This run uses the ASAP7 PDK with modified .lib files. The gates' delay, capacitance and power values were changed, so the results differ from those of the original ASAP7. The other PDK files (.lef, .gds, wire RC) are unchanged.

$ cat config.mk
export PLATFORM = asap7
export DESIGN_NAME = adc_sample_aligner
export DESIGN_NICKNAME = d
export VERILOG_FILES = /design/src/rtl/adc_sample_aligner.sv
export SDC_FILE = /design/constraint.sdc
export NUM_CORES = 1
export LEC_CHECK = 0
export ABC_CLOCK_PERIOD_IN_PS = 560
export BUFFER_PORTS_ARGS = -buffer_cell BUFx2_ASAP7_75t_R
export CAP_MARGIN = 20
export CORE_UTILIZATION = 43
export CORNER = TC
export CTS_CLUSTER_DIAMETER = 20
export DETAILED_ROUTE_END_ITERATION = 10
export GPL_TIMING_DRIVEN = 0
export PLACE_DENSITY = 0.65
export SLEW_MARGIN = 20
export SYNTH_ARGS = -nofsm -noshare
export SYNTH_HDL_FRONTEND = slang
export SYNTH_SLANG_ARGS = --single-unit
export TC_NLDM_LIB_FILES = /design/modified/asap7sc7p5t_AO_RVT_TT_nldm_211120.lib /design/modified/asap7sc7p5t_INVBUF_RVT_TT_nldm_220122.lib /design/modified/asap7sc7p5t_OA_RVT_TT_nldm_211120.lib /design/modified/asap7sc7p5t_SIMPLE_RVT_TT_nldm_211120.lib /design/modified/asap7sc7p5t_SEQ_RVT_TT_nldm_220123.lib
$ cat constraint.sdc
# times in ps, capacitances in fF
create_clock -name CLK -period 560 [get_ports CLK]
set_clock_uncertainty 5 [all_clocks]
set_input_delay 112 -clock CLK [delete_from_list [all_inputs] [get_ports CLK]]
set_output_delay 112 -clock CLK [all_outputs]
set_load 3 [all_outputs]
$ cat src/rtl/adc_sample_aligner.sv
// Time-interleaved ADC frame aligner: per-channel offset correction with saturation,
// lane rotation, and a frame FIFO carrying a sequence tag and a sticky overflow flag.
module adc_sample_aligner #(
    parameter int ADC_BITS   = 9,
    parameter int FIFO_DEPTH = 4
) (
    input  logic                  CLK,
    input  logic                  RSTN,
    input  logic [ADC_BITS-1:0]   ADCIN0,
    input  logic [ADC_BITS-1:0]   ADCIN1,
    input  logic [ADC_BITS-1:0]   ADCIN2,
    input  logic [ADC_BITS-1:0]   ADCIN3,
    input  logic [ADC_BITS-1:0]   ADCIN4,
    input  logic [ADC_BITS-1:0]   ADCIN5,
    input  logic [ADC_BITS-1:0]   ADCIN6,
    input  logic [ADC_BITS-1:0]   ADCIN7,
    input  logic                  EN,
    input  logic [2:0]            ROT,
    input  logic [7:0]            OFS0,
    input  logic [7:0]            OFS1,
    input  logic [7:0]            OFS2,
    input  logic [7:0]            OFS3,
    input  logic [7:0]            OFS4,
    input  logic [7:0]            OFS5,
    input  logic [7:0]            OFS6,
    input  logic [7:0]            OFS7,
    output logic [8*ADC_BITS-1:0] OUT_DATA,
    output logic [7:0]            OUT_TAG,
    output logic                  OUT_VALID,
    input  logic                  OUT_READY,
    output logic                  OVF,
    input  logic                  CLR_OVF
);

    localparam int PTR_W = (FIFO_DEPTH > 1) ? $clog2(FIFO_DEPTH) : 1;
    localparam int CW    = ((ADC_BITS > 8) ? ADC_BITS : 8) + 2;
    localparam logic [PTR_W:0]         DEPTH_CNT = (PTR_W + 1)'(FIFO_DEPTH);
    localparam logic signed [CW-1:0]   CODE_MAX  = CW'((2 ** ADC_BITS) - 1);

    logic [ADC_BITS-1:0] adc_in [8];
    logic [7:0]          ofs_in [8];

    assign adc_in[0] = ADCIN0;
    assign adc_in[1] = ADCIN1;
    assign adc_in[2] = ADCIN2;
    assign adc_in[3] = ADCIN3;
    assign adc_in[4] = ADCIN4;
    assign adc_in[5] = ADCIN5;
    assign adc_in[6] = ADCIN6;
    assign adc_in[7] = ADCIN7;
    assign ofs_in[0] = OFS0;
    assign ofs_in[1] = OFS1;
    assign ofs_in[2] = OFS2;
    assign ofs_in[3] = OFS3;
    assign ofs_in[4] = OFS4;
    assign ofs_in[5] = OFS5;
    assign ofs_in[6] = OFS6;
    assign ofs_in[7] = OFS7;

    // stage 1: capture registers
    logic                 s1_valid;
    logic [ADC_BITS-1:0]  s1_adc [8];
    logic signed [7:0]    s1_ofs [8];
    logic [2:0]           s1_rot;

    always_ff @(posedge CLK or negedge RSTN) begin
        if (!RSTN) begin
            s1_valid <= 1'b0;
            s1_rot   <= '0;
            for (int unsigned k = 0; k < 8; k++) begin
                s1_adc[k] <= '0;
                s1_ofs[k] <= '0;
            end
        end else begin
            s1_valid <= EN;
            if (EN) begin
                s1_rot <= ROT;
                for (int unsigned k = 0; k < 8; k++) begin
                    s1_adc[k] <= adc_in[k];
                    s1_ofs[k] <= ofs_in[k];
                end
            end
        end
    end

    // stage 2: offset correction, saturation and lane rotation
    logic signed [CW-1:0]  diff [8];
    logic [ADC_BITS-1:0]   corr [8];
    logic [8*ADC_BITS-1:0] aligned;

    always_comb begin
        for (int unsigned k = 0; k < 8; k++) begin
            diff[k] = $signed(CW'(s1_adc[k])) - CW'(s1_ofs[k]);
            if (diff[k] < 0)
                corr[k] = '0;
            else if (diff[k] > CODE_MAX)
                corr[k] = '1;
            else
                corr[k] = diff[k][ADC_BITS-1:0];
        end
    end

    always_comb begin
        aligned = '0;
        for (int unsigned k = 0; k < 8; k++)
            aligned[k*ADC_BITS +: ADC_BITS] = corr[s1_rot + 3'(k)];
    end

    logic                  s2_valid;
    logic [8*ADC_BITS-1:0] s2_data;

    always_ff @(posedge CLK or negedge RSTN) begin
        if (!RSTN) begin
            s2_valid <= 1'b0;
            s2_data  <= '0;
        end else begin
            s2_valid <= s1_valid;
            if (s1_valid)
                s2_data <= aligned;
        end
    end

    // output FIFO; the tag is taken from the frame counter at the push edge
    logic [8*ADC_BITS-1:0] mem_data [FIFO_DEPTH];
    logic [7:0]            mem_tag  [FIFO_DEPTH];
    logic [PTR_W-1:0]      wr_ptr;
    logic [PTR_W-1:0]      rd_ptr;
    logic [PTR_W:0]        count;
    logic [7:0]            frame_cnt;
    logic                  full;
    logic                  pop;
    logic                  push;
    logic                  drop;

    assign full = (count == DEPTH_CNT);
    assign pop  = OUT_VALID && OUT_READY;
    // a full FIFO still accepts a frame when the head leaves on the same edge
    assign push = s2_valid && (!full || pop);
    assign drop = s2_valid && full && !pop;

    always_ff @(posedge CLK or negedge RSTN) begin
        if (!RSTN) begin
            wr_ptr    <= '0;
            rd_ptr    <= '0;
            count     <= '0;
            frame_cnt <= '0;
            OVF       <= 1'b0;
        end else begin
            if (push)
                wr_ptr <= wr_ptr + PTR_W'(1);
            if (pop)
                rd_ptr <= rd_ptr + PTR_W'(1);
            if (push && !pop)
                count <= count + (PTR_W + 1)'(1);
            else if (pop && !push)
                count <= count - (PTR_W + 1)'(1);
            if (s2_valid)
                frame_cnt <= frame_cnt + 8'd1;
            if (drop)
                OVF <= 1'b1;
            else if (CLR_OVF)
                OVF <= 1'b0;
        end
    end

    always_ff @(posedge CLK) begin
        if (push) begin
            mem_data[wr_ptr] <= s2_data;
            mem_tag[wr_ptr]  <= frame_cnt;
        end
    end

    assign OUT_VALID = (count != '0);
    assign OUT_DATA  = OUT_VALID ? mem_data[rd_ptr] : '0;
    assign OUT_TAG   = OUT_VALID ? mem_tag[rd_ptr]  : '0;

endmodule

$ cat asap7_excerpts/config.mk
# From asap7/config.mk (excerpt)
# The design's config.mk overrides what is set with ?=.
export DONT_USE_CELLS          = *x1p*_ASAP7* *xp*_ASAP7*
export DONT_USE_CELLS          += SDF* ICG*
export IO_PLACER_H             ?= M4
export IO_PLACER_V             ?= M5
export MIN_ROUTING_LAYER       ?= M2
export MIN_CLK_ROUTING_LAYER   ?= M4
export MAX_ROUTING_LAYER       ?= M7
$ cat asap7_excerpts/tech.lef
# From asap7/lef/asap7_tech_1x_201209.lef (excerpt)
LAYER M1
  TYPE ROUTING ;
  DIRECTION VERTICAL ;
  PITCH 0.036 ;
  WIDTH 0.018 ;
END M1
LAYER M2
  TYPE ROUTING ;
  DIRECTION HORIZONTAL ;
  WIDTH 0.018 ;
  PITCH 0.045 0.036 ;
END M2
LAYER M3
  TYPE ROUTING ;
  DIRECTION VERTICAL ;
  PITCH 0.036 ;
  WIDTH 0.018 ;
END M3
LAYER M4
  TYPE ROUTING ;
  DIRECTION HORIZONTAL ;
  PITCH 0.048 ;
  WIDTH 0.024 ;
END M4
LAYER M5
  TYPE ROUTING ;
  DIRECTION VERTICAL ;
  PITCH 0.048 ;
  WIDTH 0.024 ;
END M5
LAYER M6
  TYPE ROUTING ;
  DIRECTION HORIZONTAL ;
  PITCH 0.064 ;
  WIDTH 0.032 ;
END M6
LAYER M7
  TYPE ROUTING ;
  DIRECTION VERTICAL ;
  PITCH 0.064 ;
  WIDTH 0.032 ;
  TYPE ROUTING ;
  DIRECTION VERTICAL ;
END M7
# From asap7/lef/asap7sc7p5t_28_R_1x_220121a.lef (excerpt)
SITE asap7sc7p5t
  CLASS CORE ;
  SIZE 0.054 BY 0.270 ;
END asap7sc7p5t
$ cat asap7_excerpts/setRC.tcl
# From asap7/setRC.tcl (excerpt)
# Resistance in kohm and capacitance in fF, per um of wire. Final timing uses extracted values instead.
set_layer_rc -layer M2 -resistance 4.62311E-02 -capacitance 1.84542E-01
set_layer_rc -layer M3 -resistance 3.63251E-02 -capacitance 1.53955E-01
set_layer_rc -layer M4 -resistance 2.03083E-02 -capacitance 1.89434E-01
set_layer_rc -layer M5 -resistance 1.93005E-02 -capacitance 1.71593E-01
set_layer_rc -layer M6 -resistance 1.18619E-02 -capacitance 1.76146E-01
set_layer_rc -layer M7 -resistance 1.25311E-02 -capacitance 1.47030E-01
set_wire_rc -signal -resistance 3.23151E-02 -capacitance 1.73323E-01
set_wire_rc -clock -resistance 5.13971E-02 -capacitance 1.44549E-01
$ cat asap7_excerpts/modified/cells.lib
/* modified .lib: these are not the original PDK's values */
/* An excerpt, not the whole library; the values are the modified ones that the flow read. It holds,
   for a selection of cell families, the type with the most total area after synthesis. Some cells
   of the worst setup path after synthesis are included. Delay tables are given for some arcs of
   that path, cut to the rows and columns near its slews and loads. Of an arc's conditions, only
   those that set its delay on the path are kept. The other tables are samples, cut to their first
   index points. All files have the units and conditions of the first. Everything else is left out.
   */
/* /design/modified/asap7sc7p5t_AO_RVT_TT_nldm_211120.lib (modified) */
library (asap7sc7p5t_AO_RVT_TT_nldm_211120) {
  delay_model : table_lookup;
  capacitive_load_unit (1,ff);
  leakage_power_unit : "1pW";
  time_unit : "1ps";
  voltage_unit : "1V";
  nom_voltage : 0.7;
  lu_table_template (delay_template_7x7_x1) {
    variable_1 : input_net_transition;
    variable_2 : total_output_net_capacitance;
  }
  cell (AO32x1_ASAP7_75t_R) {
    area : 0.11664;
    pin (Y) {
      direction : output;
      function : "(A1 * A2 * A3) + (B1 * B2)";
      max_capacitance : 46.08;
      timing () {
        related_pin : "B2";
        timing_sense : positive_unate;
        timing_type : combinational;
        when : "(A1 * A2 * !A3 * B1)";
        cell_fall (delay_template_7x7_x1) {
          index_1 ("10, 20");
          index_2 ("0.72, 1.44, 2.88");
          values ( \
            "37.3433, 41.6087, 48.7322", \
            "41.1964, 45.4758, 52.6012" \
          );
        }
      }
    }
    pin (A1) {
      direction : input;
      capacitance : 0.462207;
      rise_capacitance : 0.45863;
      fall_capacitance : 0.462207;
    }
    pin (A2) {
      direction : input;
      capacitance : 0.383522;
      rise_capacitance : 0.383522;
      fall_capacitance : 0.380127;
    }
    pin (A3) {
      direction : input;
      capacitance : 0.428101;
      rise_capacitance : 0.428101;
      fall_capacitance : 0.424167;
    }
    pin (B1) {
      direction : input;
      capacitance : 0.407607;
      rise_capacitance : 0.407607;
      fall_capacitance : 0.407594;
    }
    pin (B2) {
      direction : input;
      capacitance : 0.369042;
      rise_capacitance : 0.369042;
      fall_capacitance : 0.363836;
    }
  }
  cell (AOI21x1_ASAP7_75t_R) {
    area : 0.11664;
    leakage_power () {
      value : 218.369;
    }
    pin (Y) {
      direction : output;
      function : "(!A1 * !B) + (!A2 * !B)";
      max_capacitance : 23.04;
    }
    pin (A1) {
      direction : input;
      capacitance : 1.02352;
      rise_capacitance : 1.01092;
      fall_capacitance : 1.02352;
    }
    pin (A2) {
      direction : input;
      capacitance : 0.886226;
      rise_capacitance : 0.886226;
      fall_capacitance : 0.885468;
    }
    pin (B) {
      direction : input;
      capacitance : 1.04362;
      rise_capacitance : 1.04362;
      fall_capacitance : 1.04181;
    }
  }
}
/* /design/modified/asap7sc7p5t_INVBUF_RVT_TT_nldm_220122.lib (modified) */
library (asap7sc7p5t_INVBUF_RVT_TT_nldm_211120) {
  lu_table_template (delay_template_7x7_x1) {
    variable_1 : input_net_transition;
    variable_2 : total_output_net_capacitance;
  }
  cell (BUFx2_ASAP7_75t_R) {
    area : 0.0729;
    leakage_power () {
      value : 266.031;
    }
    pin (Y) {
      direction : output;
      function : "A";
      max_capacitance : 92.16;
      timing () {
        related_pin : "A";
        timing_sense : positive_unate;
        timing_type : combinational;
        cell_rise (delay_template_7x7_x1) {
          index_1 ("5, 10, 20");
          index_2 ("1.44, 2.88");
          values ( \
            "17.9961, 21.5194", \
            "19.8851, 23.3345", \
            "23.3181, 26.7908" \
          );
        }
      }
    }
    pin (A) {
      direction : input;
      capacitance : 0.448794;
      rise_capacitance : 0.448794;
      fall_capacitance : 0.448753;
    }
  }
  cell (INVx1_ASAP7_75t_R) {
    area : 0.04374;
    leakage_power () {
      value : 140.175;
    }
    pin (Y) {
      direction : output;
      function : "!A";
      max_capacitance : 46.08;
      timing () {
        related_pin : "A";
        timing_sense : negative_unate;
        timing_type : combinational;
        cell_rise (delay_template_7x7_x1) {
          index_1 ("5, 10, 20");
          index_2 ("0.72, 1.44");
          values ( \
            "6.35458, 9.05395", \
            "8.00341, 10.6866", \
            "10.6657, 14.0471" \
          );
        }
      }
    }
    pin (A) {
      direction : input;
      capacitance : 0.564134;
      rise_capacitance : 0.564134;
      fall_capacitance : 0.563879;
    }
  }
}
/* /design/modified/asap7sc7p5t_OA_RVT_TT_nldm_211120.lib (modified) */
library (asap7sc7p5t_OA_RVT_TT_nldm_211120) {
  lu_table_template (delay_template_7x7_x1) {
    variable_1 : input_net_transition;
    variable_2 : total_output_net_capacitance;
  }
  power_lut_template (power_template_7x7_x1) {
    variable_1 : input_transition_time;
    variable_2 : total_output_net_capacitance;
  }
  cell (OA211x2_ASAP7_75t_R) {
    area : 0.11664;
    pin (Y) {
      direction : output;
      function : "(A1 * B * C) + (A2 * B * C)";
      max_capacitance : 92.16;
      timing () {
        related_pin : "B";
        timing_sense : positive_unate;
        timing_type : combinational;
        when : "(A1 * !A2 * C)";
        cell_rise (delay_template_7x7_x1) {
          index_1 ("10, 20, 40");
          index_2 ("1.44, 2.88");
          values ( \
            "19.9933, 22.9341", \
            "21.6915, 24.6309", \
            "25.0454, 27.9306" \
          );
        }
      }
    }
    pin (A1) {
      direction : input;
      capacitance : 0.439283;
      rise_capacitance : 0.434811;
      fall_capacitance : 0.439283;
    }
    pin (A2) {
      direction : input;
      capacitance : 0.465217;
      rise_capacitance : 0.464986;
      fall_capacitance : 0.465217;
    }
    pin (B) {
      direction : input;
      capacitance : 0.354431;
      rise_capacitance : 0.354431;
      fall_capacitance : 0.348794;
    }
    pin (C) {
      direction : input;
      capacitance : 0.364009;
      rise_capacitance : 0.364009;
      fall_capacitance : 0.35627;
    }
  }
  cell (OA21x2_ASAP7_75t_R) {
    area : 0.10206;
    leakage_power () {
      value : 355.644;
    }
    pin (Y) {
      direction : output;
      function : "(A1 * B) + (A2 * B)";
      max_capacitance : 92.16;
      internal_power () {
        related_pin : "B";
        when : "(!A1 * A2)";
        rise_power (power_template_7x7_x1) {
          index_1 ("5, 10, 20");
          index_2 ("1.44, 2.88, 5.76");
          values ( \
            "0.123575, 0.129547, 0.135606", \
            "0.120941, 0.126732, 0.132946", \
            "0.117963, 0.120645, 0.127393" \
          );
        }
      }
    }
    pin (A1) {
      direction : input;
      capacitance : 0.499216;
      rise_capacitance : 0.49243;
      fall_capacitance : 0.499216;
    }
    pin (A2) {
      direction : input;
      capacitance : 0.526402;
      rise_capacitance : 0.525532;
      fall_capacitance : 0.526402;
    }
    pin (B) {
      direction : input;
      capacitance : 0.515389;
      rise_capacitance : 0.515389;
      fall_capacitance : 0.5086;
    }
  }
}
/* /design/modified/asap7sc7p5t_SIMPLE_RVT_TT_nldm_211120.lib (modified) */
library (asap7sc7p5t_SIMPLE_RVT_TT_nldm_211120) {
  lu_table_template (delay_template_7x7_x1) {
    variable_1 : input_net_transition;
    variable_2 : total_output_net_capacitance;
  }
  power_lut_template (power_template_7x7_x1) {
    variable_1 : input_transition_time;
    variable_2 : total_output_net_capacitance;
  }
  cell (AND2x2_ASAP7_75t_R) {
    area : 0.08748;
    leakage_power () {
      value : 263.623;
    }
    pin (Y) {
      direction : output;
      function : "(A * B)";
      max_capacitance : 92.16;
    }
    pin (A) {
      direction : input;
      capacitance : 0.502659;
      rise_capacitance : 0.502659;
      fall_capacitance : 0.488907;
    }
    pin (B) {
      direction : input;
      capacitance : 0.547375;
      rise_capacitance : 0.547066;
      fall_capacitance : 0.547375;
    }
  }
  cell (AND3x1_ASAP7_75t_R) {
    area : 0.08748;
    pin (Y) {
      direction : output;
      function : "(A * B * C)";
      max_capacitance : 46.08;
      timing () {
        related_pin : "A";
        timing_sense : positive_unate;
        timing_type : combinational;
        cell_rise (delay_template_7x7_x1) {
          index_1 ("5, 10, 20, 40");
          index_2 ("1.44, 2.88");
          values ( \
            "31.0796, 38.9066", \
            "32.7047, 40.4418", \
            "36.0395, 43.8528", \
            "42.0709, 49.9832" \
          );
        }
      }
    }
    pin (A) {
      direction : input;
      capacitance : 0.613345;
      rise_capacitance : 0.612666;
      fall_capacitance : 0.613345;
    }
    pin (B) {
      direction : input;
      capacitance : 0.575136;
      rise_capacitance : 0.575136;
      fall_capacitance : 0.562745;
    }
    pin (C) {
      direction : input;
      capacitance : 0.574382;
      rise_capacitance : 0.574382;
      fall_capacitance : 0.560848;
    }
  }
  cell (MAJx2_ASAP7_75t_R) {
    area : 0.13122;
    leakage_power () {
      value : 269.398;
    }
    pin (Y) {
      direction : output;
      function : "(A * B) + (A * C) + (B * C)";
      max_capacitance : 92.16;
      timing () {
        related_pin : "A";
        timing_sense : positive_unate;
        timing_type : combinational;
        cell_rise (delay_template_7x7_x1) {
          index_1 ("5, 10");
          index_2 ("1.44, 2.88, 5.76");
          values ( \
            "18.9717, 22.3381, 28.0541", \
            "20.2631, 23.6228, 29.3386" \
          );
        }
      }
    }
    pin (A) {
      direction : input;
      capacitance : 0.717142;
      rise_capacitance : 0.716705;
      fall_capacitance : 0.717142;
    }
    pin (B) {
      direction : input;
      capacitance : 1.35325;
      rise_capacitance : 1.34252;
      fall_capacitance : 1.35325;
    }
    pin (C) {
      direction : input;
      capacitance : 1.15081;
      rise_capacitance : 1.15081;
      fall_capacitance : 1.14981;
    }
  }
  cell (NAND2x1_ASAP7_75t_R) {
    area : 0.08748;
    leakage_power () {
      value : 254.547;
    }
    pin (Y) {
      direction : output;
      function : "(!A) + (!B)";
      max_capacitance : 46.08;
      internal_power () {
        related_pin : "B";
        rise_power (power_template_7x7_x1) {
          index_1 ("5, 10");
          index_2 ("0.72, 1.44, 2.88");
          values ( \
            "0.180322, 0.187495, 0.193305", \
            "0.173228, 0.178848, 0.185349" \
          );
        }
      }
    }
    pin (A) {
      direction : input;
      capacitance : 0.92087;
      rise_capacitance : 0.92087;
      fall_capacitance : 0.887193;
    }
    pin (B) {
      direction : input;
      capacitance : 0.921008;
      rise_capacitance : 0.919624;
      fall_capacitance : 0.921008;
    }
  }
  cell (NAND3x1_ASAP7_75t_R) {
    area : 0.16038;
    pin (Y) {
      direction : output;
      function : "(!A) + (!B) + (!C)";
      max_capacitance : 46.08;
      timing () {
        related_pin : "C";
        timing_sense : negative_unate;
        timing_type : combinational;
        cell_rise (delay_template_7x7_x1) {
          index_1 ("10, 20, 40");
          index_2 ("0.72, 1.44, 2.88");
          values ( \
            "17.5842, 20.9895, 27.4985", \
            "21.6492, 24.9031, 31.4928", \
            "29.2859, 33.119, 39.7685" \
          );
        }
      }
    }
    pin (A) {
      direction : input;
      capacitance : 1.20303;
      rise_capacitance : 1.20202;
      fall_capacitance : 1.20303;
    }
    pin (B) {
      direction : input;
      capacitance : 1.17211;
      rise_capacitance : 1.17211;
      fall_capacitance : 1.12267;
    }
    pin (C) {
      direction : input;
      capacitance : 1.12344;
      rise_capacitance : 1.12344;
      fall_capacitance : 1.06933;
    }
  }
  cell (NOR2x1_ASAP7_75t_R) {
    area : 0.08748;
    leakage_power () {
      value : 188.744;
    }
    pin (Y) {
      direction : output;
      function : "(!A * !B)";
      max_capacitance : 46.08;
      timing () {
        related_pin : "A";
        timing_sense : negative_unate;
        timing_type : combinational;
        cell_rise (delay_template_7x7_x1) {
          index_1 ("5, 10");
          index_2 ("0.72, 1.44, 2.88");
          values ( \
            "7.97669, 10.388, 15.1384", \
            "9.26898, 11.6994, 16.4744" \
          );
        }
      }
    }
    pin (A) {
      direction : input;
      capacitance : 0.811102;
      rise_capacitance : 0.780632;
      fall_capacitance : 0.811102;
    }
    pin (B) {
      direction : input;
      capacitance : 0.823916;
      rise_capacitance : 0.823916;
      fall_capacitance : 0.821915;
    }
  }
  cell (OR3x1_ASAP7_75t_R) {
    area : 0.08748;
    leakage_power () {
      value : 241.039;
    }
    pin (Y) {
      direction : output;
      function : "(A) + (B) + (C)";
      max_capacitance : 46.08;
      timing () {
        related_pin : "A";
        timing_sense : positive_unate;
        timing_type : combinational;
        cell_rise (delay_template_7x7_x1) {
          index_1 ("5, 10, 20");
          index_2 ("0.72, 1.44, 2.88");
          values ( \
            "11.5751, 14.2375, 19.2972", \
            "13.0329, 15.6904, 20.758", \
            "15.5342, 18.1981, 23.2713" \
          );
        }
      }
    }
    pin (A) {
      direction : input;
      capacitance : 0.532358;
      rise_capacitance : 0.532358;
      fall_capacitance : 0.530471;
    }
    pin (B) {
      direction : input;
      capacitance : 0.497756;
      rise_capacitance : 0.487569;
      fall_capacitance : 0.497756;
    }
    pin (C) {
      direction : input;
      capacitance : 0.498013;
      rise_capacitance : 0.486876;
      fall_capacitance : 0.498013;
    }
  }
  cell (TIEHIx1_ASAP7_75t_R) {
    area : 0.04374;
    leakage_power () {
      value : 1.17496;
    }
    pin (H) {
      direction : output;
      function : "1";
    }
  }
  cell (XNOR2x1_ASAP7_75t_R) {
    area : 0.17496;
    pin (Y) {
      direction : output;
      function : "(A * B) + (!A * !B)";
      max_capacitance : 46.08;
      timing () {
        related_pin : "A";
        timing_sense : positive_unate;
        timing_type : combinational;
        when : "B";
        cell_rise (delay_template_7x7_x1) {
          index_1 ("20, 40, 80");
          index_2 ("1.44, 2.88");
          values ( \
            "24.5944, 28.001", \
            "29.6931, 33.1207", \
            "36.5826, 40.0868" \
          );
        }
      }
    }
    pin (A) {
      direction : input;
      capacitance : 1.30682;
      rise_capacitance : 1.27827;
      fall_capacitance : 1.30682;
    }
    pin (B) {
      direction : input;
      capacitance : 1.30406;
      rise_capacitance : 1.29468;
      fall_capacitance : 1.30406;
    }
  }
  cell (XNOR2x2_ASAP7_75t_R) {
    area : 0.16038;
    leakage_power () {
      value : 468.343;
    }
    pin (Y) {
      direction : output;
      function : "(A * B) + (!A * !B)";
      max_capacitance : 92.16;
    }
    pin (A) {
      direction : input;
      capacitance : 0.836483;
      rise_capacitance : 0.832818;
      fall_capacitance : 0.836483;
    }
    pin (B) {
      direction : input;
      capacitance : 0.808699;
      rise_capacitance : 0.808699;
      fall_capacitance : 0.718762;
    }
  }
}
/* /design/modified/asap7sc7p5t_SEQ_RVT_TT_nldm_220123.lib (modified) */
library (asap7sc7p5t_SEQ_RVT_TT_nldm_220123) {
  lu_table_template (delay_template_7x7) {
    variable_1 : input_net_transition;
    variable_2 : total_output_net_capacitance;
  }
  power_lut_template (passive_power_template_7x1) {
    variable_1 : input_transition_time;
  }
  cell (DFFASRHQNx1_ASAP7_75t_R) {
    area : 0.37908;
    pin (QN) {
      direction : output;
      function : "IQN";
      max_capacitance : 46.08;
      timing () {
        related_pin : "CLK";
        timing_sense : non_unate;
        timing_type : rising_edge;
        cell_rise (delay_template_7x7) {
          index_1 ("5, 10");
          index_2 ("2.88, 5.76");
          values ( \
            "52.6513, 64.078", \
            "54.0516, 65.4791" \
          );
        }
      }
    }
    pin (CLK) {
      direction : input;
      capacitance : 0.402722;
      rise_capacitance : 0.402722;
      fall_capacitance : 0.401154;
    }
    pin (D) {
      direction : input;
      capacitance : 0.488661;
      rise_capacitance : 0.488661;
      fall_capacitance : 0.486117;
    }
    pin (RESETN) {
      direction : input;
      capacitance : 0.643617;
      rise_capacitance : 0.643617;
      fall_capacitance : 0.641472;
    }
    pin (SETN) {
      direction : input;
      capacitance : 0.939122;
      rise_capacitance : 0.937199;
      fall_capacitance : 0.939122;
    }
    ff (IQN,IQNN) {
      clear : "!SETN";
      clocked_on : "CLK";
      next_state : "!D";
      preset : "!RESETN";
    }
  }
  cell (DFFHQNx1_ASAP7_75t_R) {
    area : 0.2916;
    leakage_power () {
      value : 617.993;
    }
    pin (QN) {
      direction : output;
      function : "IQN";
      max_capacitance : 46.08;
    }
    pin (CLK) {
      direction : input;
      capacitance : 0.41302;
      rise_capacitance : 0.412786;
      fall_capacitance : 0.41302;
      internal_power () {
        when : "(!D * !QN)";
        fall_power (passive_power_template_7x1) {
          index_1 ("5, 10");
          values ( \
            "0.327087, 0.325131" \
          );
        }
      }
    }
    pin (D) {
      direction : input;
      capacitance : 0.486175;
      rise_capacitance : 0.486175;
      fall_capacitance : 0.483464;
    }
    ff (IQN,IQNN) {
      clocked_on : "CLK";
      next_state : "!D";
    }
  }
}
The following results are with the modified .lib, not the original.
After elaboration in Yosys (flattened, before gate mapping)
Memories as Yosys holds them, arrays and structs flattened.
Cells that the tools add are included.
- memories: 2
- RAM bits: 320
- flip-flop bits (word level): 229
- output and inout bits: 82
- logic and storage cells: 141
- add/sub/neg operators: 20
- order comparisons: 24
- bitwise logic cells: 8
- reductions and logical operators: 13
- muxes and demuxes: 48
- equal/unequal tests: 1
- memory list (name ; words ; bits a word ; read ports ; clocked after memory_dff ; write ports ; RTL line ; RTL):
    mem_data ; 4 ; 72 ; 1 ; 0 ; 1 ; 124 ; logic [8*ADC_BITS-1:0] mem_data [FIFO_DEPTH];
    mem_tag ; 4 ; 8 ; 1 ; 0 ; 1 ; 125 ; logic [7:0] mem_tag [FIFO_DEPTH];
- operator list (kind ; number):
    9-bit two-way mux ; 32
    9-bit binary-select mux with 3-bit select ; 8
    11-bit by 10-bit greater-than comparator with 1-bit output (second input constant) ; 8
    11-bit by 1-bit less-than comparator with 1-bit output (second input constant) ; 8
    10-bit by 8-bit subtractor with 11-bit output ; 8
    72-bit two-way mux ; 1
    4-bit >= comparator (second input constant) ; 8
    3-bit inverter with 4-bit output ; 8
    3-bit adder (second input constant) ; 4
    8-bit by 1-bit adder with 8-bit output (second input constant) ; 1
    8-bit two-way mux ; 1
    3-bit by 1-bit adder with 3-bit output (second input constant) ; 2
    3-bit by 2-bit adder with 3-bit output (second input constant) ; 2
    1-bit logical AND ; 6
    3-bit two-way mux ; 2
    2-bit by 1-bit adder with 2-bit output (second input constant) ; 2
    1-bit two-way mux ; 4
    2-bit nonzero test ; 2
    3-bit == test (second input constant) ; 1
    1-bit zero test ; 3
    3-bit nonzero test ; 1
    3-bit by 1-bit subtractor with 3-bit output (second input constant) ; 1
    1-bit logical OR ; 1

Longest topological paths before layout
- depth after elaboration: 8
- mapped depth: 13
- depth with buffers taken out: 12

Worst setup path after synthesis
Ideal clock, no wire load.
- path kind: register -> register
- start point: register s1_ofs[30] in the netlist's numbering
- end point: register s2_data[31]
- setup slack: 162.6 ps
- period minus slack after synthesis: 397.4 ps
- arrival time: 377.4 ps
- library setup time: 15.0 ps
- cell stages (with the launch flop): 11
- cells stage by stage: DFFASRHQNx1 -> XNOR2x1 -> AND2x2 -> AND3x1 -> AOI211x1 -> AO21x1 -> AO21x1 -> AO32x1 -> NAND3x1 -> OA211x2 -> BUFx2
- cells in the longest elaborated chain, start to end: 7
- elaborated cells between the ends (all ways): 8
- RTL lines (element ; RTL line ; RTL):
    start: declaration ; 63 ; logic signed [7:0] s1_ofs [8];
    start signal: indexed assignment ; 80 ; s1_ofs[k] <= ofs_in[k];
    10-bit by 8-bit subtractor with 11-bit output * ; 93 ; diff[k] = $signed(CW'(s1_adc[k])) - CW'(s1_ofs[k]);
    11-bit by 10-bit greater-than comparator with 1-bit output ; 96 ; else if (diff[k] > CODE_MAX)
    9-bit two-way mux ; 96 ;
    9-bit two-way mux * ; 94 ; if (diff[k] < 0)
    9-bit binary-select mux with 3-bit select * ; 106 ; aligned[k*ADC_BITS +: ADC_BITS] = corr[s1_rot + 3'(k)];
    9-bit two-way mux (implied by the code) * (2 in series) ; 106 ;
    end signal: assignment ; 119 ; s2_data <= aligned;
    end: declaration ; 110 ; logic [8*ADC_BITS-1:0] s2_data;
Every way passes the cells marked *; elsewhere a longest branch is shown, timed or not. The select of a mux whose other input is x is not followed.
A chain may end at the register's enable or synchronous reset.

Worst setup path after layout
- start point: register count[0]
- end point: output port OUT_DATA[43]
- cells in the longest elaborated chain, start to end: 2
- RTL lines (element ; RTL line ; RTL):
    start: declaration ; 128 ; logic [PTR_W:0] count;
    start signal: assignment ; 154 ; count <= count + (PTR_W + 1)'(1);
    start signal: assignment ; 156 ; count <= count - (PTR_W + 1)'(1);
    3-bit nonzero test ; 173 ; assign OUT_VALID = (count != '0);
    72-bit two-way mux ; 174 ; assign OUT_DATA = OUT_VALID ? mem_data[rd_ptr] : '0;
    end: declaration ; 27 ; output logic [8*ADC_BITS-1:0] OUT_DATA,
Every way passes these cells.

Use of the excerpt's cells after synthesis
- cells by type (library cell ; number ; area (um^2)):
    DFFHQNx1 ; 320 ; 93.312
    DFFASRHQNx1 ; 229 ; 86.809
    NAND2x1 ; 388 ; 33.942
    OA21x2 ; 284 ; 28.985
    AOI21x1 ; 209 ; 24.378
    OA211x2 ; 209 ; 24.378
    BUFx2 ; 290 ; 21.141
    NOR2x1 ; 194 ; 16.971
    AND2x2 ; 162 ; 14.172
    INVx1 ; 317 ; 13.866
    XNOR2x2 ; 85 ; 13.632
    AND3x1 ; 125 ; 10.935
    AO32x1 ; 36 ; 4.199
    OR3x1 ; 48 ; 4.199
    MAJx2 ; 23 ; 3.018
    NAND3x1 ; 14 ; 2.245
    XNOR2x1 ; 2 ; 0.350
    TIEHIx1 ; 1 ; 0.044
    types not in the excerpt (28) ; 566 ; 71.806
    all cells ; 3502 ; 468.382

Cell delays on the worst setup path before layout
Ideal clock, no wire load.
- path kind: register -> register
- clock arrival at the launching flip-flop: 0.0 ps
- arc by arc (library cell ; timing arc ; edge in and out ; input transition (ps) ; load capacitance (fF) ; cell delay (ps) ; output arrival (ps)):
    DFFASRHQNx1 ; CLK to QN ; rise to rise ; 0.0 ; 4.41 ; 57.3 ; 57.3
    XNOR2x1 ; A to Y ; rise to rise ; 42.2 ; 1.85 ; 31.0 ; 88.4
    AND2x2 ; A to Y ; rise to rise ; 29.1 ; 1.07 ; 29.0 ; 117.4
    AND3x1 ; A to Y ; rise to rise ; 13.1 ; 1.70 ; 35.2 ; 152.6
    AOI211x1 ; A2 to Y ; rise to fall ; 25.5 ; 3.40 ; 45.9 ; 198.4
    AO21x1 ; A2 to Y ; fall to fall ; 67.3 ; 1.45 ; 44.9 ; 243.3
    AO21x1 ; A2 to Y ; fall to fall ; 19.8 ; 0.77 ; 29.1 ; 272.5
    AO32x1 ; B2 to Y ; fall to fall ; 13.0 ; 2.14 ; 46.2 ; 318.7
    NAND3x1 ; C to Y ; fall to rise ; 26.1 ; 0.35 ; 22.2 ; 340.9
    OA211x2 ; B to Y ; rise to rise ; 21.1 ; 0.45 ; 19.9 ; 360.8
    BUFx2 ; A to Y ; rise to rise ; 7.5 ; 0.49 ; 16.7 ; 377.4
- arrival time: 377.4 ps
- data required time: 540.0 ps
- setup slack: 162.6 ps

The following results are with the modified .lib, not the original.
==> impl_results.md <==
* Core area at 1080 um^2
* Max_cap viols at 0
* Drt via density at 8.00
* Fin worst setup slack at 64.8 ps
* Die height at 35.0 um
* Port-buffer cells at 225
* CTS Sinks at 549
* Part of the power in the clock network at 14.6%
* Fin nets at 4147
* # DRC at 0
* Hold buffer count at cts at 0
* P_int at 2.54 mW
* Post-synth top flop: DFFHQNx1
* Clock edge transition at the registers on the reported setup and hold paths at 16 ps
* GP Congestion at 0.640
* N_diodes at 0
* Final hold violation count at 0
* Post-synthesis cell type count at 46
* Post-route antenna net violation count at 0
* Seq cells post-synth at 549
* Max FO, Critical Path at 10
* HP Class: in -> reg
* FF/Latch Area at 180 um^2
* CTS tree: done
* H-tree Lvls at 2
* Mean post-synth cell area at 0.134 um^2
* YS warnings at 1
* Cell Area, Placed at 504 um^2
* Post-synthesis cell area at 468 um^2
* Global-route wire length before repair at 17600 um
* I/O pin count at 226
* Post-CTS setup buffer count at 0
* Number of global-route vias before repair at 29233
* Worst skew pair latency at 101 ps
* Seq pwr share at 27.9%
* Design Power at 4.81 mW
* Sw Pwr at 2.27 mW
* Run status: finished, final reports clean
* Pin count of the biggest net entering global routing at 85
* FP Rows at 121
* Power share of the combinational group at 57.5%
* Crit path required time at 443 ps
* Maximum clock frequency at 2.02 GHz
* Asr flop ratio synth at 41.7%
* Critical Path Source Type: register
* Register area share after synthesis at 38.5%
* Clock buffer depth at 3
* Setup tns final at 0 ps
* Slew headroom at 39.5%
* CP Class: reg -> out
* Post-Route WL at 12200 um
* Post-CTS sizing at 0
* Clock period minus worst slack at 495 ps
* Critical Path AT at 378 ps
* Share of layout cells above drive strength 1 at 37.6%
* Router iterations before antenna repair at 4
* Clock root buffer: BUFx8
* Die width at 35.0 um
* Vias at 34610
* Routed length per instance at 2.82 um
* Crit path capture type: output port
* Place WS at 123 ps
* Sw frac at 47.2%
* Total CTS buffers at 36
* Area of the multi-input gates at 253 um^2
* Design Area, Final at 518 um^2
* Max-slew violation count at 0
* Post-Place Cells at 4260
* Hpwl dp at 9370 um
* Worst hold slack at 16.5 ps
* Filler cell count at 5682
* DRT iter0 DRCs at 975
* Pwr dens at 9290 nW/um^2
* R2R setup slack at 106 ps
* Fin cells at 4324
* GRT overflow at 0
* Final worst path period share at 88.4%
* Cells after Synth at 3502
* Die area at 1230 um^2
* RSZ-0062 raised after global routing: no
* Initial core utilization at 43.5%
* Gr usage total at 11.6%
* Setup-failing EPs final at 0
* Final core utilization at 48.1%
* Least-Margin Pin Slew at 194 ps
* Max VDD drop at 3980 uV
* Synth-to-layout area growth at 10.6%
* Lkg Pwr at 828 nW
-- placed cells by master, fill, tap and decap left out, types with 46 or more instances in the layout --
cell type,instances
AND2x2,162
AND3x1,125
AO21x1,211
AOI21x1,209
BUFx2,522
DFFASRHQNx1,229
DFFHQNx1,320
INVx1,318
NAND2x1,388
NOR2x1,194
OA211x2,209
OA21x2,284
OR2x2,46
OR3x1,48
TIEHIx1,229
XNOR2x2,85
-- path summary, 6_finish.rpt --
path,from,to,depth (start not counted)
max in group asynchronous,RSTN,frame_cnt[5],2
worst max register to register,s1_ofs[30],s2_data[13],10
worst max-delay path,count[0],OUT_DATA[43],7
min in group asynchronous,RSTN,s1_adc[15],1
worst min-delay path,EN,s1_valid,1
worst min register to register,mem_data[3][55],mem_data[3][55],1
-- per-layer routing --
metal | part of all wire, % | routed length [um] | GRT usage (%) | vias up
M6 | 0 | 0 | 0 | 0
M7 | 0 | 0 | 0 | -
M3 | 49 | 5990 | 24.0 | 2072
M2 | 38 | 4650 | 27.7 | 19529
M4 | 10 | 1220 | 2.80 | 269
M5 | 2.6 | 311 | 2.00 | 2
M1 | - | - | - | 12738
-- critical path, stage by stage (launching register included) --
cell	delay (ps)
DFFASRHQNx1	44
BUFx2	30
AND2x2	37
NAND2x1	18
BUFx2	46
BUFx2	48
OA21x2	23
BUFx2	25
-- cells by family (layout without fill, tap and decap cells) --
kind of cell    Yosys count  after routing  synth area share (%)
compound gates         1194           1194                  30.1
fa+ha+maj                31             31                 0.993
buf+inv                 612            903                  7.58
xor+xnor                108            108                  3.70
flops                   549            549                  38.5
other cells               1            229               0.00934
simple gates           1007           1007                  19.2
-- state kept, by name, summed over array words and instances (netlist names) --
register / count
mem_data: 288
s1_adc: 72
s2_data: 72
s1_ofs: 64
mem_tag: 32
frame_cnt: 8
count: 3
s1_rot: 3
rd_ptr: 2
wr_ptr: 2
OVF: 1
s1_valid: 1
s2_valid: 1
-- synth_stat cells (2+ instances only) --
cell type      n  share of area, %
AO22x1        28              0.78
OA221x2        4              0.20
BUFx2        290               4.5
OA31x2        12              0.56
AO221x1       36               1.1
NAND2x1      388               7.2
AO31x2        10              0.50
AO32x1        36              0.90
MAJx2         23              0.64
INVx1        317               3.0
AND2x4         2             0.062
AND2x2       162               3.0
XNOR2x1        2             0.075
XOR2x2        21              0.72
XNOR2x2       85               2.9
OA33x2         6              0.19
OR5x1          2             0.050
OR2x2         46              0.86
AND4x1        13              0.28
AOI221x1      20              0.87
FAx1           8              0.35
AO222x2       13              0.49
NOR3x1         3              0.10
DFFHQNx1     320                20
OA21x2       284               6.2
OAI22x1        5              0.16
OAI21x1       35              0.87
AO211x2       18              0.90
AOI22x1       17              0.53
BUFx3          4             0.075
AND3x1       125               2.3
OA211x2      209               5.2
AO21x1       211               3.9
OA222x2       18              0.67
OR3x1         48              0.90
DFFASRHQNx1  229                19
OA22x2        12              0.37
NAND3x1       14              0.48
AOI21x1      209               5.2
AOI211x1      11              0.41
OR4x1          8              0.17
NOR2x1       194               3.6
-- power by group through the flow --
stage	Combinational (mW)	Clock (mW)	Sequential, mW
final	2.77	0.703	1.34
after global routing	2.90	0.744	1.37
after CTS	2.77	0.708	1.34
after detailed placement	2.76	0	1.36
after global placement	2.75	0	1.36
after floorplan	2.19	0	1.32
-- area by class of cell --
class,instances,area share [%]
multi-input cells,2340,48.8
flip-flops and latches,549,34.8
plain buffers,295,4.18
repair buffers,227,3.31
inverters,317,2.68
clock buffers,50,2.33
tie cells,229,1.93
well taps,303,1.71
clock inverters,14,0.321
Note: power is estimated with default switching activity, not from simulation.
